$ cat config.mk
export PLATFORM = asap7
export DESIGN_NAME = fifo_port_arbiter_flat
export DESIGN_NICKNAME = d
export VERILOG_FILES = /design/src/rtl/fifo_port_arbiter_if.sv /design/src/rtl/fifo_port_arbiter.sv /design/src/flat_wrapper.sv
export SDC_FILE = /design/constraint.sdc
export NUM_CORES = 1
export LEC_CHECK = 0
export ABC_AREA = 1
export BUFFER_PORTS_ARGS = -buffer_cell BUFx2_ASAP7_75t_R
export CORE_MARGIN = 1.2
export CORE_UTILIZATION = 53
export CORNER = WC
export DETAILED_ROUTE_END_ITERATION = 8
export PLACE_DENSITY = 0.89
export SKIP_CTS_REPAIR_TIMING = 1
export SLEW_MARGIN = 20
export SYNTH_ARGS = -nofsm -noshare
export SYNTH_HDL_FRONTEND = slang
export SYNTH_SLANG_ARGS = --single-unit
$ cat constraint.sdc
# times in ps, capacitances in fF
create_clock -name clk -period 485 [get_ports clk]
set_input_delay 97 -clock clk [delete_from_list [all_inputs] [get_ports clk]]
set_output_delay 97 -clock clk [all_outputs]
set_load 5 [all_outputs]
$ cat src/rtl/fifo_port_arbiter_if.sv
// fifo_port_arbiter_if: write-port handshakes, burst-read control and FIFO status/strobes
// shared between requesters, the arbiter and the FIFO datapath.
interface fifo_port_arbiter_if #(
    parameter int DATA_W = 4,
    parameter int LEN_W  = 4
);
    logic              req0, req1, ack0, ack1;
    logic [DATA_W-1:0] data0, data1, fifo_wdata;
    logic              rd_req, rd_busy, rd_done;
    logic [LEN_W-1:0]  rd_len, rd_count;
    logic              fifo_full, fifo_empty, fifo_we, fifo_rd, last_grant;

    modport master (
        output req0, data0, req1, data1, rd_req, rd_len, fifo_full, fifo_empty,
        input  ack0, ack1, rd_busy, rd_done, rd_count, fifo_we, fifo_wdata, fifo_rd, last_grant
    );

    modport slave (
        input  req0, data0, req1, data1, rd_req, rd_len, fifo_full, fifo_empty,
        output ack0, ack1, rd_busy, rd_done, rd_count, fifo_we, fifo_wdata, fifo_rd, last_grant
    );
endinterface

$ cat src/rtl/fifo_port_arbiter.sv
// fifo_port_arbiter: round-robin arbitration of the FIFO write port between two requesters
// and a one-entry-per-clock burst read sequencer for a single consumer.
module fifo_port_arbiter #(
    parameter int DATA_W = 4,
    parameter int LEN_W  = 4
) (
    input logic               clk,
    input logic               rst_n,
    fifo_port_arbiter_if.slave port_if
);
    typedef enum logic [1:0] {IDLE, BURST, DONE} rd_state_e;

    rd_state_e        state_q, state_d;
    logic [LEN_W-1:0] rem_q, rem_d, cnt_q, cnt_d;
    logic             rr_q, last_q, gnt0, gnt1;

    // Grants are gated by rst_n so the write strobes stay low while reset is held.
    assign gnt0 = rst_n & ~port_if.fifo_full & port_if.req0 & (~port_if.req1 | ~rr_q);
    assign gnt1 = rst_n & ~port_if.fifo_full & port_if.req1 & (~port_if.req0 | rr_q);

    assign port_if.ack0       = gnt0;
    assign port_if.ack1       = gnt1;
    assign port_if.fifo_we    = gnt0 | gnt1;
    assign port_if.fifo_wdata = gnt1 ? port_if.data1 : port_if.data0;
    assign port_if.last_grant = last_q;
    assign port_if.rd_count   = cnt_q;

    always_ff @(posedge clk or negedge rst_n) begin
        if (!rst_n) begin
            rr_q    <= 1'b0;
            last_q  <= 1'b0;
            state_q <= IDLE;
            rem_q   <= '0;
            cnt_q   <= '0;
        end else begin
            if (gnt0 | gnt1) begin
                rr_q   <= gnt0;
                last_q <= gnt1;
            end
            state_q <= state_d;
            rem_q   <= rem_d;
            cnt_q   <= cnt_d;
        end
    end

    always_comb begin
        state_d         = state_q;
        rem_d           = rem_q;
        cnt_d           = cnt_q;
        port_if.rd_busy = state_q == BURST;
        port_if.rd_done = state_q == DONE;
        port_if.fifo_rd = (state_q == BURST) & ~port_if.fifo_empty;
        if (state_q == IDLE && port_if.rd_req && |port_if.rd_len) begin
            state_d = BURST;
            rem_d   = port_if.rd_len;
            cnt_d   = '0;
        end else if (state_q == BURST) begin
            // An empty FIFO ends the burst early, keeping the partial count.
            state_d = (port_if.fifo_empty || rem_q == LEN_W'(1)) ? DONE : BURST;
            rem_d   = port_if.fifo_empty ? rem_q : rem_q - LEN_W'(1);
            cnt_d   = port_if.fifo_empty ? cnt_q : cnt_q + LEN_W'(1);
        end else if (state_q == DONE) begin
            state_d = IDLE;
        end
    end
endmodule

$ cat src/flat_wrapper.sv
// flat-port wrapper written by rule: the top's interface ports become plain ports
module fifo_port_arbiter_flat 
#(
    parameter int DATA_W = 4,
    parameter int LEN_W  = 4
)
  (clk, rst_n, port_if_req0, port_if_data0, port_if_req1, port_if_data1, port_if_rd_req, port_if_rd_len, port_if_fifo_full, port_if_fifo_empty, port_if_ack0, port_if_ack1, port_if_rd_busy, port_if_rd_done, port_if_rd_count, port_if_fifo_we, port_if_fifo_wdata, port_if_fifo_rd, port_if_last_grant);
  fifo_port_arbiter_if #(.DATA_W(DATA_W), .LEN_W(LEN_W)) port_if_i ();
  input logic clk;
  input logic rst_n;
  input wire logic [$bits(port_if_i.req0)-1:0] port_if_req0;
  input wire logic [$bits(port_if_i.data0)-1:0] port_if_data0;
  input wire logic [$bits(port_if_i.req1)-1:0] port_if_req1;
  input wire logic [$bits(port_if_i.data1)-1:0] port_if_data1;
  input wire logic [$bits(port_if_i.rd_req)-1:0] port_if_rd_req;
  input wire logic [$bits(port_if_i.rd_len)-1:0] port_if_rd_len;
  input wire logic [$bits(port_if_i.fifo_full)-1:0] port_if_fifo_full;
  input wire logic [$bits(port_if_i.fifo_empty)-1:0] port_if_fifo_empty;
  output wire logic [$bits(port_if_i.ack0)-1:0] port_if_ack0;
  output wire logic [$bits(port_if_i.ack1)-1:0] port_if_ack1;
  output wire logic [$bits(port_if_i.rd_busy)-1:0] port_if_rd_busy;
  output wire logic [$bits(port_if_i.rd_done)-1:0] port_if_rd_done;
  output wire logic [$bits(port_if_i.rd_count)-1:0] port_if_rd_count;
  output wire logic [$bits(port_if_i.fifo_we)-1:0] port_if_fifo_we;
  output wire logic [$bits(port_if_i.fifo_wdata)-1:0] port_if_fifo_wdata;
  output wire logic [$bits(port_if_i.fifo_rd)-1:0] port_if_fifo_rd;
  output wire logic [$bits(port_if_i.last_grant)-1:0] port_if_last_grant;
  assign port_if_i.req0 = port_if_req0;
  assign port_if_i.data0 = port_if_data0;
  assign port_if_i.req1 = port_if_req1;
  assign port_if_i.data1 = port_if_data1;
  assign port_if_i.rd_req = port_if_rd_req;
  assign port_if_i.rd_len = port_if_rd_len;
  assign port_if_i.fifo_full = port_if_fifo_full;
  assign port_if_i.fifo_empty = port_if_fifo_empty;
  assign port_if_ack0 = port_if_i.ack0;
  assign port_if_ack1 = port_if_i.ack1;
  assign port_if_rd_busy = port_if_i.rd_busy;
  assign port_if_rd_done = port_if_i.rd_done;
  assign port_if_rd_count = port_if_i.rd_count;
  assign port_if_fifo_we = port_if_i.fifo_we;
  assign port_if_fifo_wdata = port_if_i.fifo_wdata;
  assign port_if_fifo_rd = port_if_i.fifo_rd;
  assign port_if_last_grant = port_if_i.last_grant;
  fifo_port_arbiter #(.DATA_W(DATA_W), .LEN_W(LEN_W)) u_core (.clk(clk), .rst_n(rst_n), .port_if(port_if_i));
endmodule
==> results by group, run 1 <==
Critical path
  • Worst path required time: between 300 and 400 ps
  • Critical path peak fanout: 5
  • CP Class: flip-flop to output pin
  • Buf+Inv Stages, Crit Path: 2
  • FF-to-FF End: u_core.rem_q[2]
  • CP top delay family: flip-flops
  • WP data arrival: between 300 and 400 ps
  • Crit path depth: 5
  • CP cell instances: AOI21x1 > AND2x4 > INVx1 > AO21x1 > BUFx2
  • Reg2Reg Depth: 5
  • Critical Path Sink Type: output pin
  • Worst setup SP type: flip-flop
  • Crit-path slowest cell: DFFASRHQNx1
  • Reg2reg setup slack: approximately 110 ps
  • Worst R2R Start: u_core.state_q[0]
  • CP max stage delay: 101 ps

Timing
  • Slew Limit Fails: 0
  • Peak Freq: approximately 2200 MHz
  • Worst-Margin Slew: ~160 ps
  • TNS Setup: 0 ps
  • # setup viols final: 0
  • Slew HR: 51.1%
  • Hold Fails Final Rpt: 0
  • RSZ-0062 raised after global routing: false
  • Final min period: around 450 ps
  • Fin crit share: between 90% and 100%
  • Clock skew: 4.47 ps

Synthesis
  • Synth top area share: around 33%
  • Register area share after synthesis: ~33%
  • Post-synth cell types: 24
  • Largest cells by area after synthesis: DFFASRHQNx1, OAI21x1, NAND2x1, NOR2x1, INVx1
  • YS warnings: 1
  • Syn avg cell area: between 0.1 and 0.15 sq um
  • Mapped cell area: between 10 and 15 sq um
  • Post-Syn Instances: roughly 100
  • #FFs+latches synth: 12
  • Largest area contributor in the netlist: DFFASRHQNx1

Clock tree
  • Clock latency on the worst-skew pair: 60 ps
  • Clock buffer depth: 2
  • H-tree depth: 1
  • CTS root buffer: BUFx2
  • Sink Count: 12
  • TritonCTS buffer count: 3
  • CTS tree: done
  • Reg clk slew, reported paths: 33 ps

Route
  • Via density: between 5 and 6
  • Final WL: ~270 um
  • Number of DRC markers in iteration 0: 13
  • Routed len/inst: 1.42 um
  • Post-DRT Antenna Nets: 0
  • Via count: just over 1000
  • Drt pass-1 iters: 3
  • Post-route DRC: 0

Pwr
  • Static leakage: ~170 nW
  • Power Density: 8360 nW/um^2
  • Design Power: around 150 uW
  • VDD IR max: 4820 uV

Placement
  • GP Congestion: 0.517
  • PortBufs: 33
  • HPWL after DPL: ~230 um

GRT
  • Grt total ovfl: 0
  • First-pass GRT wire length: between 400 and 500 um
  • Largest net degree at the start of global routing: 13
  • Vias in the first global route: 1056
  • Total GRT Usage: 6.07%

Cells and area
  • Fillcell total: ~160
  • Layout net count: 172
  • P&R area growth vs syn: 29.6%
  • Commonest non-fill, non-tap cell in the layout: BUFx2
  • Diode count: 0
  • Commonest cells after routing, fill and taps aside: BUFx2, INVx1, DFFASRHQNx1, TIEHIx1
  • Share of post-route cells with drive strength above 1: roughly 36%

Status
  • Status: completed

Die
  • Die footprint: 55.8 sq um
  • Die width: 7.47 um
  • Die extent in y: around 7.5 um
  • Row count: 18
  • Core area: approximately 24 sq um
  • Initial core utilization: between 50 and 60%
  • I/O pins: 34

Flow run
  • Number of max-cap violations: 0

Min path
  • Hold/Removal Path Class: input pin to asynchronous set/reset pin
==> how the worst max path moves through the flow <==
stage / slack (ps) / start / to
4_1_cts: 13 / u_core.rr_q / port_if_fifo_wdata[2]
6_report: 34 / u_core.rr_q / port_if_fifo_wdata[2]
5_1_grt: 16 / u_core.rr_q / port_if_fifo_wdata[2]
3_3_place_gp: 69 / rst_n / port_if_fifo_wdata[2]
2_1_floorplan: 101 / u_core.rr_q / port_if_fifo_wdata[0]
3_5_place_dp: 59 / rst_n / port_if_fifo_wdata[2]
==> worst reg2reg max path, stage delays in order (launching register included) <==
cell and delay (ps):
DFFASRHQNx1 154, NAND2x2 49, NOR2x2 34, NAND2x2 49, NOR2x1 29, AOI211x1 24
==> cells in the mapped netlist (all sizes together) <==
library cell  instances
INV                  19
NOR2                 12
NOR3                  3
AND4                  1
BUF                   1
AND2                  3
AND3                  7
NAND2                13
OR3                   1
AO21                  7
NAND3                 3
AOI211                1
DFFASRHQN            12
TIEHI                 1
OAI21                 9
XOR2                  4
AOI21                 5
OA21                  1
==> area by class of cell <==
cell class	instances	area [sq um]	share of cell area, %
Clock buffer	3	0.219	1.24
Timing Repair Buffer	35	2.55	14.4
Sequential cell	12	4.55	25.7
Tap cell	36	1.05	5.94
Tie cell	12	0.525	2.97
Inverter	19	0.919	5.20
Multi-Input combinational cell	70	7.86	44.5
==> per-stage QoR <==
stage	instance area (sq um)	cells	hold slack [ps]	worst slack [ps]	utilization (%)
after detailed placement	17.4	183	87.1	58.9	71.2
after CTS	17.6	186	62.6	12.6	72.1
after global placement	17.4	183	82.3	69.0	71.2
after floorplan	14.1	114	68.8	101	-
final	17.7	187	62.4	34.1	72.4
after global routing	17.7	187	59.8	16.1	72.4
==> power by group <==
| part | internal, mW | switching (mW) |
|---|---|---|
| combinational | 0.0357 | 0.0503 |
| clock | 0.00496 | 0.00712 |
| sequential | 0.0345 | 0.0149 |
==> routing by layer <==
metal | track usage [%] | wire length [um] | vias up
M7 | 0 | 0 | -
M2 | 11.6 | 90 | 538
M4 | 2.03 | 20 | 29
M5 | 3.71 | 24 | 0
M3 | 12.3 | 129 | 57
M1 | - | - | 411
M6 | 0 | 0 | 0
==> state kept, by name, summed over array words and instances (netlist names) <==
register	count
u_core.state_q	2
u_core.port_if.rd_count	4
u_core.rr_q	1
u_core.port_if.last_grant	1
u_core.rem_q	4
==> kinds of logic (layout without fill, tap and decap cells) <==
group	count (synthesis)	in the layout	synth area share [%]
AO/OA/AOI/OAI	23	23	18.5
XOR/XNOR	4	4	4.71
buffers and inverters	20	57	8.66
flip-flops	12	12	33.4
other	1	12	0.321
AND/OR/NAND/NOR	43	43	34.4
Power figures use the tool's default switching activity.
==> run 2: changes to the inputs <==
- CORE_UTILIZATION: 53 -> 40
- PLACE_DENSITY: 0.89 -> 0.72
==> run 2 against run 1 <==
  * Critical path depth is the same
  * Global-route usage is 0.87 points lower
  * Clock-buffer cell count up 1
  * Worst hold slack gained 1.4 ps
  * Non-clock buffer count is 1 higher
  * Critical path type unchanged
  * Clock power rose by 49%
  * Routed wire length increased by 3.8%
  * Via count fell by 1.4%
  * Register-to-register slack worse by 2 ps
  * Flip-flop and latch count stayed put
  * Critical endpoint unchanged
  * Sequential power barely moved
==> results by group, run 2 (same netlist as run 1, synthesis figures left out) <==
Route
  • Final WL: 275 um (+3.8%)
  • Drt pass-1 iters: 2 (-1)
  • Number of DRC markers in iteration 0: 24 (+11)
  • Via density: 5.23 (-5.5%)
  • Routed len/inst: 1.41 um (-0.48%)
  • Via count: 1020 (-1.4%)
  • Post-DRT Antenna Nets: 0 (unchanged)
  • Post-route DRC: 0 (unchanged)

Pwr
  • P_sw: 73.0 uW (+0.85%)
  • Clock Power Share: 11.7% (+3.5 points)
  • VDD IR max: 5590 uV (+16%)
  • Design Power: 154 uW (+4.3%)
  • Power Density: 8510 nW/um^2 (+1.8%)
  • Sw frac: 47.4% (-1.6 points)
  • Seq pwr share: 32.1% (-1.4 points)
  • Static leakage: 175 nW (+2.5%)
  • P_int: 80.9 uW (+7.6%)
  • Logic pwr share: 56.2% (-2.1 points)

Cells and area
  • Share of post-route cells with drive strength above 1: 36.6% (+0.84 points)
  • P&R area growth vs syn: 32.7%
  • Commonest cells after routing, fill and taps aside: BUFx2, INVx1, DFFASRHQNx1, TIEHIx1
  • Fin area: 18.1 sq um (+2.4%)
  • Final core occ: 55.2% (-17 points)
  • Layout net count: 173 (+0.58%)
  • Diode count: 0 (unchanged)
  • Commonest non-fill, non-tap cell in the layout: BUFx2

Clock tree
  • Clock latency on the worst-skew pair: 60 ps (about the same)
  • Sink Count: 12 (unchanged)
  • H-tree depth: 1 (unchanged)
  • Reg clk slew, reported paths: 35 ps (+2 ps)
  • CTS root buffer: BUFx2
  • TritonCTS buffer count: 3 (unchanged)
  • Clock buffer depth: 2 (unchanged)
  • CTS tree: done

Flow run
  • Number of max-cap violations: 0 (unchanged)

Placement
  • HPWL after DPL: 238 um (+1.8%)
  • Placed cell area: 17.6 sq um (+1.0%)
  • Pre-CTS setup slack: 60.5 ps (+1.54 ps)
  • GP Congestion: 0.481 (-6.9%)
  • PortBufs: 33 (unchanged)

Critical path
  • Worst setup SP type: flip-flop
  • Critical Path Sink Type: output pin
  • Crit-path slowest cell: DFFASRHQNx1
  • Buf+Inv Stages, Crit Path: 2 (unchanged)
  • CP Class: flip-flop to output pin
  • CP top delay family: flip-flops
  • Critical path peak fanout: 5 (unchanged)
  • WP data arrival: 366 ps (+12 ps)
  • CP cell instances: AOI21x1 > AND2x4 > INVx1 > AO21x1 > BUFx2
  • CP max stage delay: 111 ps (+10 ps)
  • Crit path depth: 5 (unchanged)
  • Reg2Reg Depth: 5 (unchanged)
  • Worst path required time: 388 ps (about the same)

Min path
  • Hold/Removal Path Class: input pin to asynchronous set/reset pin

Timing
  • Fin crit share: 95.5% (+2.5 points)
  • Worst setup margin: 22.1 ps (-12.0 ps)
  • Hold Fails Final Rpt: 0 (unchanged)
  • RSZ-0062 raised after global routing: false
  • Peak Freq: 2160 MHz (-2.6%)
  • Worst-Margin Slew: 156 ps (-0.235 ps)
  • Final min period: 463 ps (+12.0 ps)
  • # setup viols final: 0 (unchanged)
  • TNS Setup: 0 ps (unchanged)
  • Clock skew: 4.15 ps (-0.316 ps)
  • Slew HR: 51.1% (+0.073 points)
  • Slew Limit Fails: 0 (unchanged)

GRT
  • Total GRT Usage: 5.20% (-0.87 points)
  • First-pass GRT wire length: 448 um (+0.90%)
  • Vias in the first global route: 978 (-7.4%)
  • Grt total ovfl: 0 (unchanged)
  • Largest net degree at the start of global routing: 13 (unchanged)

Die
  • Row count: 21 (+3)
  • Die width: 8.24 um (+10%)
  • I/O pins: 34 (unchanged)
  • Die footprint: 67.8 sq um (+22%)
  • Initial core utilization: 41.6% (-14 points)
  • Die extent in y: 8.24 um (+10%)
  • Core area: 32.8 sq um (+34%)

Status
  • Status: completed
run 2: changes by cell type in the layout (fill, tap and decap cells not counted):
cell,delta
BUFx2,+1
BUFx8,+1
run 2: final timing paths:
kind                       slack (ps)                       start                          to
max in group asynchronous         393                       rst_n           u_core.state_q[1]
min in group clk                   65           port_if_rd_len[1]             u_core.rem_q[1]
hold / removal                     64                       rst_n             u_core.rem_q[2]
setup / recovery                   22                 u_core.rr_q       port_if_fifo_wdata[2]
hold reg to reg                    85  u_core.port_if.rd_count[2]  u_core.port_if.rd_count[2]
setup reg to reg                  112           u_core.state_q[0]             u_core.rem_q[2]
run 2: area by class of cell:
class                           instances  area [sq um]
Clock buffer                            4         0.394
Fill cell                             177          14.7
Inverter                               19         0.919
Multi-Input combinational cell         70          7.86
Sequential cell                        12          4.55
Tap cell                               42          1.22
Tie cell                               12         0.525
Timing Repair Buffer                   36          2.62
run 2: power by group through the flow:
stage	combinational, mW	clock, mW	sequential (mW)
floorplan	0.0785	0	0.0460
global placement	0.0849	0	0.0499
detailed placement	0.0860	0	0.0504
CTS	0.0863	0.0185	0.0498
global route	0.0917	0.0192	0.0505
finish	0.0866	0.0180	0.0494
run 2: per-layer routing:
layer	global-route usage [%]	vias to the layer above	wire [um]
M7	0	-	0
M6	0	0	0
M5	2.15	0	11
M4	2.56	13	38
M3	9.86	64	124
M2	11.0	529	101
M1	-	414	-
run 2: through the flow:
step | cells | hold slack (ps)
final | 195 | 63.8
after floorplan | 114 | 68.8
after global placement | 189 | 82.5
after detailed placement | 189 | 86.7
after global routing | 195 | 61.2
after CTS | 193 | 60.8
==> run 3: changes to the inputs <==
- clock period: 485 -> 560 ps (I/O delays scaled with it)
==> run 3 against run 2 <==
  * Worst hold slack better by 17 ps
  * Global-route usage decreased by 0.17 points
  * Largest power group unchanged
  * Clock skew down 0.61 ps
  * Combinational power shrank 15%
  * Die area is the same
  * Worst setup slack better by 53 ps
  * Flip-flop and latch count unchanged
==> results by group, run 3 (same netlist as run 1, synthesis figures left out) <==
Timing
  • # setup viols final: 0 (unchanged)
  • TNS Setup: 0 ps (unchanged)
  • Clock skew: 3.54 ps (-0.609 ps)
  • Slew Limit Fails: 0 (unchanged)
  • Hold Fails Final Rpt: 0 (unchanged)
  • Slew HR: 51.7% (+0.58 points)
  • Fin crit share: ~87%
  • Worst-Margin Slew: 154 ps (-1.85 ps)
  • Peak Freq: approximately 2000 MHz
  • Worst setup margin: 74.8 ps (+52.8 ps)
  • RSZ-0062 raised after global routing: false
  • Final min period: approximately 490 ps

Route
  • Via count: 1020 (unchanged)
  • Routed len/inst: 1.36 um (-3.2%)
  • Via density: 5.31 (+1.6%)
  • Wire length on M3: 116 um (-6.5%)
  • Wire length on M2: 100 um (-0.99%)
  • Drt pass-1 iters: 2 (unchanged)
  • Post-route DRC: 0 (unchanged)
  • Final WL: 262 um (-4.7%)
  • M4 WL post-DR: 33 um (-13%)
  • Number of DRC markers in iteration 0: 11 (-54%)
  • Post-DRT Antenna Nets: 0 (unchanged)

Placement
  • GP Congestion: 0.472 (-1.9%)
  • HPWL after DPL: 229 um (-3.7%)
  • Inst Count DP: 189 (unchanged)
  • PortBufs: 33 (unchanged)
  • Pre-CTS setup slack: 104 ps (+43.7 ps)

Critical path
  • Worst setup SP type: flip-flop
  • CP max stage delay: 117 ps (+6 ps)
  • Origin of the worst setup path: u_core.rr_q
  • Critical Path Sink Type: output pin
  • Worst path required time: 448 ps (+60 ps)
  • Critical path peak fanout: 5 (unchanged)
  • Worst R2R Start: u_core.state_q[0]
  • CP Class: flip-flop to output pin
  • WP data arrival: 373 ps (+7 ps)
  • Buf+Inv Stages, Crit Path: 2 (unchanged)
  • CP cell instances: AOI21x1 > AND2x4 > INVx1 > AO21x1 > BUFx2
  • CP top delay family: flip-flops
  • Reg2Reg Depth: 5 (unchanged)
  • Crit-path slowest cell: DFFASRHQNx1
  • FF-to-FF End: u_core.rem_q[2]
  • Reg2reg setup slack: 187 ps (+75 ps)

Clock tree
  • Sink Count: 12 (unchanged)
  • Reg clk slew, reported paths: 32 ps (-3 ps)
  • H-tree depth: 1 (unchanged)
  • Clock buffer depth: 2 (unchanged)
  • CTS root buffer: BUFx2
  • CTS tree: done
  • Clock latency on the worst-skew pair: 58 ps (-2 ps)
  • TritonCTS buffer count: 3 (unchanged)

Cells and area
  • Commonest non-fill, non-tap cell in the layout: BUFx2
  • P&R area growth vs syn: 30.4%
  • Final core occ: 54.3% (-0.98 points)
  • Share of post-route cells with drive strength above 1: 35.3% (-1.3 points)
  • Diode count: 0 (unchanged)
  • Non-filler cells, final: 192 (-1.5%)
  • Layout net count: 171 (-1.2%)
  • Commonest cells after routing, fill and taps aside: BUFx2, INVx1, DFFASRHQNx1, TIEHIx1

Die
  • Core area: 32.8 sq um (unchanged)
  • Initial core utilization: 41.6% (unchanged)
  • I/O pins: 34 (unchanged)
  • Die extent in y: 8.24 um (unchanged)
  • Row count: 21 (unchanged)
  • Die width: 8.24 um (unchanged)
  • Die footprint: 67.8 sq um (unchanged)

Pwr
  • Static leakage: 170 nW (-3.0%)
  • VDD IR max: 3960 uV (-29%)
  • Power Density: 7150 nW/um^2 (-16%)
  • Design Power: 127 uW (-18%)

Flow run
  • Number of max-cap violations: 0 (unchanged)

GRT
  • Vias in the first global route: 1029 (+5.2%)
  • Largest net degree at the start of global routing: 13 (unchanged)
  • First-pass GRT wire length: 441 um (-1.6%)
  • Total GRT Usage: 5.03% (-0.17 points)
  • Grt total ovfl: 0 (unchanged)

Status
  • Status: completed

Min path
  • Hold/Removal Path Class: input pin to asynchronous set/reset pin
-- run 3: cell count changes in the layout (fill, tap and decap cells not counted), sizes merged --
cell and delta:
BUF -3
-- run 3: cell type report --
cell class / instances / area [sq um]
tie: 12 / 0.525
fill: 187 / 15.0
timing repair buffer: 34 / 2.48
multi-input combinational: 70 / 7.86
tap: 42 / 1.22
sequential: 12 / 4.55
clock buffer: 3 / 0.219
inverter: 19 / 0.919
-- run 3: per-layer routing --
layer / GRT usage, % / share of wire (%) / vias up
M3: 9.77 / 44 / 52
M7: 0 / 0 / -
M6: 0 / 0 / 0
M4: 2.25 / 13 / 12
M5: 1.77 / 4.2 / 0
M2: 10.8 / 38 / 547
M1: - / - / 409
-- run 3: worst max-delay path by stage --
stage / depth (start not counted) / slack (ps) / end
floorplan: 5 / 147 / port_if_fifo_wdata[0]
global placement: 7 / 110 / port_if_fifo_wdata[2]
detailed placement: 7 / 104 / port_if_fifo_wdata[1]
CTS: 5 / 72 / port_if_fifo_wdata[1]
global route: 5 / 58 / port_if_fifo_wdata[2]
finish: 5 / 75 / port_if_fifo_wdata[2]
-- run 3: stage by stage --
| step | cell area, sq um | hold WS (ps) |
|---|---|---|
| 3_3_place_gp | 17.6 | 82.5 |
| 4_1_cts | 17.8 | 79.6 |
| 3_5_place_dp | 17.6 | 86.6 |
| 2_1_floorplan | 14.1 | 79.5 |
| 5_1_grt | 17.8 | 79.0 |
| 6_report | 17.8 | 81.1 |
-- run 3: report_power, final --
| part | internal (mW) | switching (mW) | total (mW) |
|---|---|---|---|
| logic | 0.0306 | 0.0431 | 0.0738 |
| clock network | 0.00430 | 0.00602 | 0.0103 |
| registers | 0.0299 | 0.0130 | 0.0428 |
| total | 0.0648 | 0.0620 | 0.127 |
